## src/rtl/uart_receiver.sv

```systemverilog
// 8N1 UART receive stage: synchronises rx, centre-samples each bit and hands the
// received byte to the consumer through a rdy/ack handshake, flagging framing errors and overruns.
module uart_receiver #(
  parameter logic [15:0] BIT_RATE_VAL = 16'h01B0
) (
  input  logic       clk,
  input  logic       res,
  input  logic       rx,
  output logic [7:0] dout,
  output logic       rdy,
  input  logic       ack,
  output logic       busy,
  output logic       ferr,
  output logic       ovr
);

  typedef enum logic [2:0] {
    ST_IDLE  = 3'd0,
    ST_START = 3'd1,
    ST_DATA  = 3'd2,
    ST_STOP  = 3'd3,
    ST_BREAK = 3'd4
  } state_t;

  // Half a bit gets the first sample to the start-bit centre; whole bits thereafter.
  localparam logic [15:0] HALF_LOAD = (BIT_RATE_VAL >> 1) - 16'd1;
  localparam logic [15:0] FULL_LOAD = BIT_RATE_VAL - 16'd1;

  state_t      state_r;
  logic        rx_meta_r;
  logic        rx_s_r;
  logic [15:0] cnt_r;
  logic [2:0]  bit_cnt_r;
  logic [7:0]  shift_r;
  logic [7:0]  dout_r;
  logic        rdy_r;
  logic        busy_r;
  logic        ferr_r;
  logic        ovr_r;

  // Two-flop synchroniser for the asynchronous serial line, idling high
  always_ff @(posedge clk or negedge res) begin
    if (!res) begin
      rx_meta_r <= 1'b1;
      rx_s_r    <= 1'b1;
    end else begin
      rx_meta_r <= rx;
      rx_s_r    <= rx_meta_r;
    end
  end

  // Receive FSM with bit timing, output handshake and error flags
  always_ff @(posedge clk or negedge res) begin
    if (!res) begin
      state_r   <= ST_IDLE;
      cnt_r     <= 16'd0;
      bit_cnt_r <= 3'd0;
      shift_r   <= 8'h00;
      dout_r    <= 8'h00;
      rdy_r     <= 1'b0;
      busy_r    <= 1'b0;
      ferr_r    <= 1'b0;
      ovr_r     <= 1'b0;
    end else begin
      ferr_r <= 1'b0;
      if (ack && rdy_r) begin
        rdy_r <= 1'b0;
        ovr_r <= 1'b0;
      end
      case (state_r)
        ST_IDLE: begin
          if (!rx_s_r) begin
            cnt_r   <= HALF_LOAD;
            state_r <= ST_START;
            busy_r  <= 1'b1;
          end
        end
        ST_START: begin
          if (cnt_r == 16'd0) begin
            if (rx_s_r) begin
              state_r <= ST_IDLE;
              busy_r  <= 1'b0;
            end else begin
              cnt_r     <= FULL_LOAD;
              bit_cnt_r <= 3'd0;
              state_r   <= ST_DATA;
            end
          end else begin
            cnt_r <= cnt_r - 16'd1;
          end
        end
        ST_DATA: begin
          if (cnt_r == 16'd0) begin
            shift_r <= {rx_s_r, shift_r[7:1]};
            cnt_r   <= FULL_LOAD;
            if (bit_cnt_r == 3'd7) begin
              state_r <= ST_STOP;
            end else begin
              bit_cnt_r <= bit_cnt_r + 3'd1;
            end
          end else begin
            cnt_r <= cnt_r - 16'd1;
          end
        end
        ST_STOP: begin
          if (cnt_r == 16'd0) begin
            if (rx_s_r) begin
              // Commit overrides any same-cycle ack: the new byte stays pending.
              dout_r  <= shift_r;
              rdy_r   <= 1'b1;
              if (rdy_r && !ack) begin
                ovr_r <= 1'b1;
              end
              state_r <= ST_IDLE;
              busy_r  <= 1'b0;
            end else begin
              ferr_r  <= 1'b1;
              state_r <= ST_BREAK;
            end
          end else begin
            cnt_r <= cnt_r - 16'd1;
          end
        end
        ST_BREAK: begin
          if (rx_s_r) begin
            state_r <= ST_IDLE;
            busy_r  <= 1'b0;
          end
        end
        default: begin
          state_r <= ST_IDLE;
          busy_r  <= 1'b0;
        end
      endcase
    end
  end

  assign dout = dout_r;
  assign rdy  = rdy_r;
  assign busy = busy_r;
  assign ferr = ferr_r;
  assign ovr  = ovr_r;

endmodule

```

## config.mk

```make
export PLATFORM = asap7
export DESIGN_NAME = uart_receiver
export DESIGN_NICKNAME = d
export VERILOG_FILES = /design/src/rtl/uart_receiver.sv
export SDC_FILE = /design/constraint.sdc
export NUM_CORES = 1
export LEC_CHECK = 0
export ABC_AREA = 1
export ABC_CLOCK_PERIOD_IN_PS = 350
export BUFFER_PORTS_ARGS = -buffer_cell BUFx2_ASAP7_75t_R
export CELL_PAD_IN_SITES_DETAIL_PLACEMENT = 0
export CELL_PAD_IN_SITES_GLOBAL_PLACEMENT = 1
export CORE_AREA = 1 1 12.1 12.3
export CORNER = BC
export CTS_BUF_LIST = BUFx16f_ASAP7_75t_R
export CTS_CLUSTER_SIZE = 14
export DETAILED_ROUTE_END_ITERATION = 8
export DIE_AREA = 0 0 13.1 13.3
export PLACE_DENSITY_LB_ADDON = 0.08
export SLEW_MARGIN = 10
export SYNTH_ARGS = -nofsm -noshare
export SYNTH_HDL_FRONTEND = slang
export SYNTH_SLANG_ARGS = --single-unit
```

## constraint.sdc

```tcl
# times in ps, capacitances in fF
create_clock -name clk -period 350 [get_ports clk]
set_input_delay 17.5 -clock clk [delete_from_list [all_inputs] [get_ports clk]]
set_output_delay 17.5 -clock clk [all_outputs]
set_load 10 [all_outputs]
```

* After elaboration in Yosys (flattened, before gate mapping)
Index checks and enable logic that the tools add are counted.
** Word-level totals
- Bits in registers :: 44
- Output and inout port bits :: 12
- Input port bits :: 4
- Logic and storage cells :: 80
- ROM bits :: 0
- Memories kept :: 0
- Bits in writable memories :: 0
- Bits in latches :: 0
** Operators by class
- Div/mod/pow operators :: 0
- $add $sub $neg :: 2
- Magnitude comparators :: 0
- Multiplexer cells :: 36
- Multipliers :: 0
- Equal/unequal tests :: 16
- Reductions and logical operators :: 14
- Shifts and indexed selects :: 0
- Bitwise operators :: 1
** Operators by type and width (count)
- two-way mux 16 bit :: 5
- case mux 16 bit (4 select lines) :: 1
- two-way mux 3 bit :: 11
- != test 2 bit (second input constant) :: 9
- zero test 16 bit :: 1
- subtractor 16 x 1 -> 16 bit (second input constant) :: 1
- two-way mux 1 bit :: 15
- case mux 3 bit (5 select lines) :: 1
- equality test 3 x 2 -> 1 bit (second input constant) :: 2
- equality test 3 bit (second input constant) :: 2
- case mux 3 bit (2 select lines) :: 1
- AND reduction 3 bit :: 2
- AND reduction 6 bit :: 1
- AND reduction 5 bit :: 1
- case mux 1 bit (4 select lines) :: 1
- AND reduction 4 bit :: 1
- nonzero test 4 bit :: 1
- adder 3 x 1 -> 3 bit (second input constant) :: 1
- equality test 3 x 1 -> 1 bit (second input constant) :: 1
- zero test 3 bit :: 1
- != test 3 bit (second input constant) :: 1
- logical AND 1 bit :: 2
- two-way mux 2 bit :: 1
- != test 2 x 1 -> 1 bit (second input constant) :: 1
- other kinds (5) :: 5

* Longest topological paths before layout
Gate-level depths: netlist of the first run.
- Word-level depth :: 6
- Depth in mapped cells :: 9
- Gate-level depth less buffers :: 8

* Least setup slack after synthesis of the first run
Ideal clock, no wire load.
- Path type :: register to register
- From :: register cnt_r[9]
- To :: register busy_r, in the netlist busy
- Data required time :: 334.7 ps
- Period minus slack after synthesis :: 215.4 ps
- Setup slack :: 134.6 ps
- Library setup time :: 15.3 ps
- Arrival time :: 200.1 ps
- Cell stages (with the launch flop) :: 9
- Path buffers :: 1
- Path through :: DFFASRHQNx1 -> NAND2x2 -> NOR2x1 -> NAND2x1 -> NOR2x2 -> AOI21x1 -> INVx4 -> BUFx12f -> OAI21x1
** On the way
- Cells in the longest elaborated chain, start to end :: 3
** Ends and longest elaborated chain
- start, declared :: line 32 : logic [15:0] cnt_r;
- start signal, assigned :: line 89 : cnt_r <= cnt_r - 16'd1;
- start signal, assigned :: line 102 : cnt_r <= cnt_r - 16'd1;
- start signal, assigned :: line 121 : cnt_r <= cnt_r - 16'd1;
- zero test 16 bit :: line 79, 106
- != test 2 x 1 -> 1 bit (no line)
- AND reduction 3 bit (no line)
- end signal, assigned :: line 75 : busy_r <= 1'b1;
- end signal, assigned :: line 82 : busy_r <= 1'b0;
- end signal, assigned :: line 115 : busy_r <= 1'b0;
- end, declared :: line 37 : logic busy_r;
No other way between the ends.
A chain may end at the register's enable or synchronous reset.

* Worst setup path in the final report of the first run
- From :: register cnt_r[9]
- To :: register cnt_r[6]
** On the way
- Cells in the longest elaborated chain, start to end :: 3
- Elaborated cells on any way between the ends :: 7
- Classes of those cells :: eq/ne (2); mux (3); reduce/logical (2)
** Ends and longest elaborated chain (line)
- zero test 16 bit (*) :: 79, 93, 106
- != test 3 bit (no line) (tied with other cells)
- AND reduction 4 bit (no line) or case mux 16 bit (4 select lines) (tied branches)
Mark *: on every way between the ends. The rest lies on a longest branch, timed or not.

==> impl_metrics.json, run 1 <==
{
  "status": "finished, final reports clean",
  "clk_latency_ps": 32,
  "vias_per_cell": 5.51,
  "cts_tree": "done",
  "grt_pass1_wl_um": 1090,
  "path_clk_slew_ps": 9,
  "synth_area_leaders": "DFFASRHQNx1 (44%), OAI21x1 (9.5%), NOR2x1 (8.0%), NAND2x1 (7.3%), INVx1 (5.6%)",
  "clockBufferDepth": 2,
  "cts_root_buffer": "BUFx16f",
  "nNetsFinal": 342,
  "area_delta_synth_final_pct": 18.0,
  "syn_area_um2": 38.1,
  "worstMarginPinSlew_ps": 162,
  "worst_path_max_delay_cell": "DFFASRHQNx1",
  "synth_fa_ha_area_frac": 0,
  "dp_hpwl_um": 465,
  "synth_comb_area_leader": "simple AND/OR/NAND/NOR gates",
  "final_area_um2": 45.0,
  "slew_headroom": 0.493,
  "power.total_mw": 0.346,
  "io_buffers": 15,
  "dieArea_um2": 174,
  "max-vdd-ir-drop_mv": 4.13,
  "wl_um": 643,
  "grt_pass1_vias": 2259,
  "worst_setup_path_end_kind": "flop",
  "dr.pass1.iters": 3,
  "r2r-start": "cnt_r[9]",
  "synth_seq_cells": 44,
  "r2r_slack_ps": 95,
  "drtAntennaViolNets": 0,
  "dr_wl_m4_um": 25,
  "diodes": 0,
  "synth_largest_area_cell": "DFFASRHQNx1",
  "start_kind": "flop",
  "finalClockSkew_ps": 1.94,
  "endpoint": "cnt_r[6]",
  "syn_area_per_cell_um2": 0.139,
  "hold_path_class": "in2reg",
  "clkSinkCount": 44,
  "layout_setup_ws_ps": 95.3,
  "gp_congestion": 0.516,
  "ys_async_sr_fraction": 1.00,
  "cts_resized": 0,
  "synth-main-ff-cell": "DFFASRHQNx1",
  "p_per_area_nw_per_um2": 7690,
  "core-area_um2": 123,
  "drc": 0,
  "worstSetupStartpoint": "cnt_r[9]",
  "drt_iter0_markers": 38,
  "place_area_um2": 43.0,
  "synth_top_area_share": 0.437,
  "syn_inst": 274,
  "floorplan.initialDensity": 0.311,
  "cap_violations": 0,
  "final_common_cell": "INVx1",
  "mostFrequentLayoutCells": "INVx1 (49), DFFASRHQNx1 (44), TIEHIx1 (44), NOR2x1 (35), NAND2x1 (32)",
  "cp.required_ps": 368,
  "fin_hold_ws_ps": 3.80,
  "synth-compound-area-share": 0.181,
  "fmax_mhz": 3930,
  "power_leakage_nw": 23.4,
  "m2_length_um": 270,
  "synth-simple-area-share": 0.263,
  "die_y_um": 13.3,
  "worst-path-max-fanout": 15,
  "ys_types": 28,
  "yosysWarnings": 1,
  "path_cells": "NAND2x2, NOR2x1, NAND2x1, NOR2x2, AOI21x1, BUFx3, INVx4, AND2x2, NOR2x1",
  "core.rowCount": 41,
  "r2r-end": "cnt_r[6]",
  "grt-ovfl-total": 0,
  "max_stage_delay_ps": 56,
  "globalRouteTotalUtil": 0.0494,
  "cp_data_arrival_time_ps": 272,
  "drive_gt1_frac": 0.180,
  "dr_wl_m3_um": 331,
  "pre_cts_slack_ps": 95.6,
  "min_period_over_period": 0.728,
  "h-tree-depth": 2,
  "grt_max_degree": 45,
  "rsz0062_at_grt": "no",
  "io_pins": 16,
  "ff2ff_path_depth": 9,
  "critical_path_class": "reg2reg",
  "numCtsBuffers": 5,
  "synth_xor_area_frac": 0.0420,
  "hold_viol": 0,
  "wl_per_cell_um": 1.53,
  "period_minus_slack_ps": 255,
  "finalSetupTns_ps": 0,
  "yosysSeqAreaShare": 0.437,
  "drv_slew": 0,
  "worst_path_most_repeated_cell": "NOR2x1",
  "vias": 2321,
  "setup_violations": 0,
  "die_x_um": 13.1,
  "fillerInstances": 642
}
==> cell type report <==
cell class / instances / area, µm² / area share
clock inverter: 3 / 0.233 / 0.00518
tap: 82 / 2.39 / 0.0531
inverter: 50 / 2.23 / 0.0496
multi-input combinational: 174 / 18.5 / 0.412
sequential: 44 / 16.7 / 0.371
clock buffer: 5 / 1.60 / 0.0356
timing repair buffer: 19 / 1.40 / 0.0311
tie: 44 / 1.92 / 0.0428
==> how the worst min path moves through the flow <==
stage | from | cells after the start | end | slack (ps)
finish | ack | 3 | ovr | 4
global route | ack | 3 | ovr | 2
CTS | ack | 3 | ovr | 3
detailed placement | rx | 1 | rx_meta_r | 19
global placement | rx | 1 | rx_meta_r | 19
floorplan | res | 0 | rx_meta_r | -8
==> power by group <==
group	switching, mW	internal, mW	leakage [nW]	total [mW]
Combinational	0.0102	0.00186	16.9	0.0121
Sequential	0.000456	0.116	4.66	0.117
Clock	0.0827	0.135	1.79	0.217
Total	0.0933	0.253	23.4	0.346
==> cells in the mapped netlist (2+ instances only) <==
library cell,n
AND2x2,5
AND3x1,7
AO21x1,16
AOI21x1,8
BUFx2,2
DFFASRHQNx1,44
INVx1,49
NAND2x1,32
NAND2x2,8
NAND3x1,3
NOR2x1,35
NOR2x2,3
NOR3x1,4
OA21x2,5
OAI21x1,31
OAI22x1,2
XNOR2x2,2
XOR2x2,8
==> flip-flops by register name (all words and copies together) (netlist names) <==
name / count
rdy: 1
rx_meta_r: 1
ferr: 1
dout: 8
cnt_r: 16
shift_r: 8
ovr: 1
state_r: 3
bit_cnt_r: 3
rx_s_r: 1
busy: 1
==> layer usage <==
metal	share of wire	track usage	up-vias
M1	-	-	933
M2	0.42	0.107	1332
M4	0.039	0.0191	16
M3	0.51	0.101	40
M7	0	0	-
M6	0	0	0
M5	0.025	0.0147	0
==> through the flow <==
step / instances / utilization
6_report: 421 / 0.367
5_1_grt: 421 / 0.367
4_1_cts: 421 / 0.367
3_5_place_dp: 410 / 0.351
3_3_place_gp: 410 / 0.351
2_1_floorplan: 317 / -
==> kinds of logic (layout without fill, tap and decap cells) <==
group / Yosys count / in the layout
XOR/XNOR: 10 / 10
other: 1 / 44
buffers and inverters: 55 / 77
AO/OA/AOI/OAI: 63 / 63
AND/OR/NAND/NOR: 101 / 101
flip-flops: 44 / 44
==> timing repair <==
action	in CTS	in global routing
setup buffers	0	0
hold buffers	3	0
endpoints found under the hold margin	2	0
setup endpoints to repair	0	0
==> critical path, delay by kind of cell, from the launching register on <==
family	cells	cell delay [ps]
AOI/OAI and AO/OA	1	12
buffers and inverters	2	49
DFF	1	56
and+or+nand+nor	6	117
No activity file was read; power rests on OpenSTA's default activity.
==> inputs of run 2 (changes only) <==
- ABC_AREA: 1 -> 0
- ABC_CLOCK_PERIOD_IN_PS: 350 -> 210
- CORE_AREA: 1 1 12.1 12.3 -> 1 1 11.8 12
- DIE_AREA: 0 0 13.1 13.3 -> 0 0 12.8 13
- clock period: 350 -> 210 ps (I/O delays scaled with it)
==> run 2 against run 1 <==
Combinational power rose by 98%; sequential power rose by 66%; largest power group unchanged; clock skew rose by 0.77 ps; die area fell by 4.5%; highest routed layer unchanged; wire length rose by 10%; non-clock buffer count rose by 43; total power rose by 69%.
==> impl_metrics.json, run 2 <==
{
  "slew_headroom": 0.616,
  "grt_pass1_vias": 2340,
  "period_minus_slack_ps": 203,
  "synth-main-ff-cell": "DFFASRHQNx1",
  "numCtsBuffers": 5,
  "gp_congestion": 0.512,
  "fillerInstances": 625,
  "dp_hpwl_um": 535,
  "wl_per_cell_um": 1.66,
  "hold_viol": 0,
  "vias_per_cell": 5.96,
  "synth_seq_cells": 44,
  "wl_um": 709,
  "fmax_mhz": 4920,
  "max-vdd-ir-drop_mv": 4.63,
  "clkSinkCount": 44,
  "start_kind": "flop",
  "drv_slew": 0,
  "path_cells": "AND4x1, NAND2x2, OR5x1, OR4x1, OA211x2",
  "worst_setup_path_end_kind": "flop",
  "status": "finished, final reports clean",
  "grt-ovfl-total": 0,
  "synth_top_area_share": 0.462,
  "max_flop_register": "cnt_r",
  "yosysWarnings": 1,
  "core.rowCount": 40,
  "globalRouteTotalUtil": 0.0549,
  "ys_async_sr_fraction": 1.00,
  "setup_violations": 0,
  "p_per_area_nw_per_um2": 12700,
  "synth_area_leaders": "DFFASRHQNx1 (46%), NAND2x1 (5.6%), OA21x2 (5.4%), AND3x1 (4.6%), AOI21x1 (3.6%)",
  "h-tree-depth": 2,
  "min_period_over_period": 0.967,
  "vias": 2539,
  "dieArea_um2": 166,
  "largest_register_ff_count": 16,
  "worst_path_max_delay_cell": "DFFASRHQNx1",
  "path_clk_slew_ps": 10,
  "drtAntennaViolNets": 0,
  "cp_data_arrival_time_ps": 230,
  "cts_setup_buffers": 0,
  "fin_hold_ws_ps": 7.92,
  "yosysSeqAreaShare": 0.462,
  "mostFrequentLayoutCells": "DFFASRHQNx1 (44), TIEHIx1 (44), BUFx3 (40), INVx1 (28), NAND2x1 (23)",
  "critical_path_class": "reg2reg",
  "floorplan.initialDensity": 0.311,
  "hold_buffers": 6,
  "dr_wl_m4_um": 30,
  "fin_cells": 426,
  "power_leakage_nw": 27.7,
  "drc": 0,
  "drive_gt1_frac": 0.335,
  "place_inst": 412,
  "dr.pass1.iters": 2,
  "nNetsFinal": 349,
  "cts_resized": 0,
  "die_x_um": 12.8,
  "clockBufferDepth": 2,
  "drt_iter0_markers": 81,
  "core-area_um2": 116,
  "grt_max_degree": 37,
  "cp.required_ps": 237,
  "synth_largest_area_cell": "DFFASRHQNx1",
  "cap_violations": 0,
  "io_pins": 16,
  "worst-path-max-fanout": 5,
  "finalClockSkew_ps": 2.71,
  "rsz0062_at_grt": "no",
  "syn_area_per_cell_um2": 0.147,
  "max_stage_delay_ps": 51,
  "worstMarginPinSlew_ps": 123,
  "ys_types": 32,
  "synth_common_cells": "DFFASRHQNx1 (44), INVx1 (28), NAND2x1 (23)",
  "cts_tree": "done",
  "die_y_um": 13,
  "area_delta_synth_final_pct": 28.0,
  "maxUsedRoutingLayer": "M5",
  "synth.most_common_cell": "DFFASRHQNx1",
  "syn_inst": 245,
  "hold_path_class": "in2async",
  "dr_wl_m3_um": 344,
  "grt_pass1_wl_um": 1160,
  "m2_length_um": 322,
  "cts_root_buffer": "BUFx16f",
  "syn_area_um2": 36.1,
  "io_buffers": 15,
  "diodes": 0,
  "clk_latency_ps": 33
}
## run 2: cell count changes after synthesis, sizes merged, moves of 9 or more
cell,previous run,this run
OR3,0,9
NAND2,40,25
OA21,5,19
NOR2,38,7
AND3,7,19
OAI21,31,5
AND4,1,11
INV,50,29
## run 2: power breakdown
group | switching [mW] | internal, mW
clock | 0.142 | 0.226
combinational | 0.0179 | 0.00592
sequential | 0.000424 | 0.193
total | 0.160 | 0.425
## run 2: logic make-up after synthesis
group,after synthesis,synth area share
flops,44,0.462
fa+ha+maj,2,0.00727
buf+inv,41,0.0679
xor+xnor,1,0.00444
simple gates,87,0.234
compound gates,69,0.223
other cells,1,0.00121
## run 2: worst max-delay path: cells and delay by family (launching register included)
kind / cells / cell delay [ps]
compound gates: 1 / 27
simple gates: 4 / 118
flops: 1 / 51
## run 2: cell type report
cell class | instances | area, µm² | share of cell area
Clock buffer | 5 | 1.60 | 0.0347
Tap cell | 80 | 2.33 | 0.0505
Inverter | 29 | 1.28 | 0.0278
Multi-Input combinational cell | 159 | 16.9 | 0.366
Sequential cell | 44 | 16.7 | 0.361
Tie cell | 44 | 1.92 | 0.0417
Clock inverter | 3 | 0.262 | 0.00568
Timing Repair Buffer | 62 | 5.18 | 0.112
## run 2: per-stage QoR
stage                     cell area (µm²)  power (mW)  setup WS [ps]  TNS [ps]   util
after CTS                            46.2       0.591           7.08         0  0.398
after floorplan                      38.0       0.209          -8.48     -63.7      -
after global placement               43.9       0.219           8.44         0  0.378
final                                46.2       0.585           6.84         0  0.398
after global routing                 46.2       0.602           1.77         0  0.398
after detailed placement             43.9       0.219           10.5         0  0.378
## run 2: path summary, 6_finish.rpt
check	startpoint	endpoint	slack (ps)	cells past startpoint
worst max-delay path	cnt_r[5]	cnt_r[13]	7	5
worst min-delay path	res	bit_cnt_r[1]	8	2
worst max register to register	cnt_r[5]	cnt_r[13]	7	5
worst min register to register	rx_meta_r	rx_s_r	31	1
max in group asynchronous	res	cnt_r[9]	132	3
min in group clk	ack	rdy	9	4
## run 2: routing by layer
metal  vias to the layer above  track usage
M1                        1012            -
M2                        1460        0.129
M3                          58        0.108
M4                           9       0.0156
M5                           0       0.0153
M6                           0            0
M7                           -            0
==> inputs of run 3 (changes only) <==
- BUFFER_PORTS_ARGS: -buffer_cell BUFx2_ASAP7_75t_R -> -buffer_cell BUFx4_ASAP7_75t_R
==> run 3 against run 2 <==
Combinational power about the same; cell count decreased by 1.6%; via count grew 0.28%; fmax shrank 1.3%; critical path depth is 1 higher; total power about the same; global-route usage shrank 0.15 points; clock-buffer cell count did not move; worst setup slack worse by 2.7 ps; clock skew decreased by 0.41 ps.
==> impl_metrics.json, run 3 (same netlist as run 2, synthesis figures left out) <==
{
  "numCtsBuffers": 5,
  "power_leakage_nw": 27.5,
  "dr.pass1.iters": 2,
  "dp_hpwl_um": 508,
  "min_period_over_period": 0.980,
  "setup_violations": 0,
  "fin_cells": 419,
  "p_int_mw": 0.425,
  "worst-path-max-fanout": 6,
  "r2r_slack_ps": 4,
  "die_y_um": 13,
  "max_flop_register": "cnt_r",
  "io_buffers": 15,
  "slew_headroom": 0.729,
  "critical_path_class": "reg2reg",
  "utilization": 0.396,
  "layout_setup_ws_ps": 4.15,
  "vias": 2546,
  "globalRouteTotalUtil": 0.0533,
  "cts_setup_buffers": 0,
  "finalClockSkew_ps": 2.30,
  "cp.required_ps": 228,
  "cts_tree": "done",
  "finalSetupTns_ps": 0,
  "fmax_mhz": 4860,
  "diodes": 0,
  "drv_slew": 0,
  "die_x_um": 12.8,
  "cp_data_arrival_time_ps": 224,
  "grt_pass1_vias": 2338,
  "grt_max_degree": 45,
  "p_per_area_nw_per_um2": 12700,
  "period_minus_slack_ps": 206,
  "pre_cts_slack_ps": 5.99,
  "cap_violations": 0,
  "core.rowCount": 40,
  "place_inst": 406,
  "power.total_mw": 0.585,
  "worstMarginPinSlew_ps": 86.7,
  "clockBufferDepth": 2,
  "dieArea_um2": 166,
  "cts_root_buffer": "BUFx16f",
  "final_area_um2": 46.0,
  "grt_pass1_wl_um": 1130,
  "drc": 0,
  "io_pins": 16,
  "hold_viol": 0,
  "wl_per_cell_um": 1.66,
  "worst_setup_path_end_kind": "flop",
  "start_kind": "flop",
  "max-vdd-ir-drop_mv": 5.86,
  "largest_register_ff_count": 16,
  "core-area_um2": 116,
  "area_delta_synth_final_pct": 27.5,
  "h-tree-depth": 2,
  "place_area_um2": 43.8,
  "nNetsFinal": 342,
  "cts_resized": 0,
  "clkSinkCount": 44,
  "status": "finished, final reports clean",
  "p_sw_mw": 0.159,
  "wl_um": 696,
  "grt-ovfl-total": 0,
  "drt_iter0_markers": 31,
  "drive_gt1_frac": 0.322,
  "vias_per_cell": 6.08,
  "drtAntennaViolNets": 0,
  "hold_path_class": "in2async",
  "fillerInstances": 618,
  "floorplan.initialDensity": 0.311,
  "r2r-end": "cnt_r[12]",
  "pwr-share-seq": 0.332,
  "comb_power_share": 0.041,
  "clk_latency_ps": 33,
  "ff2ff_path_depth": 6,
  "power.clock.fraction": 0.628,
  "rsz0062_at_grt": "no",
  "mostFrequentLayoutCells": "DFFASRHQNx1 (44), TIEHIx1 (44), BUFx3 (34), INVx1 (28), NAND2x1 (23)",
  "gp_congestion": 0.524,
  "path_clk_slew_ps": 11,
  "r2r-start": "cnt_r[6]",
  "worstSetupStartpoint": "cnt_r[6]",
  "fin_hold_ws_ps": 2.68,
  "p_sw_frac": 0.273
}
[run 3: layout make-up]
class                      instances  area [µm²]  area share
inverter                          29        1.28      0.0279
tap                               80        2.33      0.0507
multi-input combinational        159        16.9       0.368
sequential                        44        16.7       0.362
clock inverter                     3       0.262     0.00570
clock buffer                       5        1.60      0.0349
timing repair buffer              55        5.02       0.109
tie                               44        1.92      0.0418
[run 3: worst max-delay path by stage]
stage                           end  slack [ps]  cells past startpoint
after global placement    cnt_r[13]           8                      5
after floorplan                 ovr          -8                      7
after detailed placement  cnt_r[13]           6                      5
after global routing      cnt_r[12]           2                      6
after CTS                 cnt_r[12]           5                      6
final                     cnt_r[12]           4                      6
[run 3: metal layers]
metal	global-route usage	vias up	wire, µm
M7	0	-	0
M4	0.0153	11	38
M2	0.123	1460	308
M6	0	0	0
M3	0.106	77	336
M1	-	998	-
M5	0.0151	0	12
[run 3: power by group through the flow]
stage	sequential, mW	clock (mW)	combinational [mW]
after detailed placement	0.198	0	0.0217
after CTS	0.194	0.373	0.0237
final	0.194	0.367	0.0237
after global placement	0.198	0	0.0216
after global routing	0.194	0.381	0.0256
after floorplan	0.197	0	0.0120
[run 3: what timing repair did]
item	in CTS	in global routing
endpoints found under the setup margin	0	0
hold endpoints to repair	44	0
hold buffers	5	0
[run 3: worst max-delay path, stage by stage, from the launching register on]
cell	delay (ps)
DFFASRHQNx1	55
AND4x1	36
NAND2x2	15
OR5x1	40
BUFx3	17
OAI21x1	7
OA211x2	20
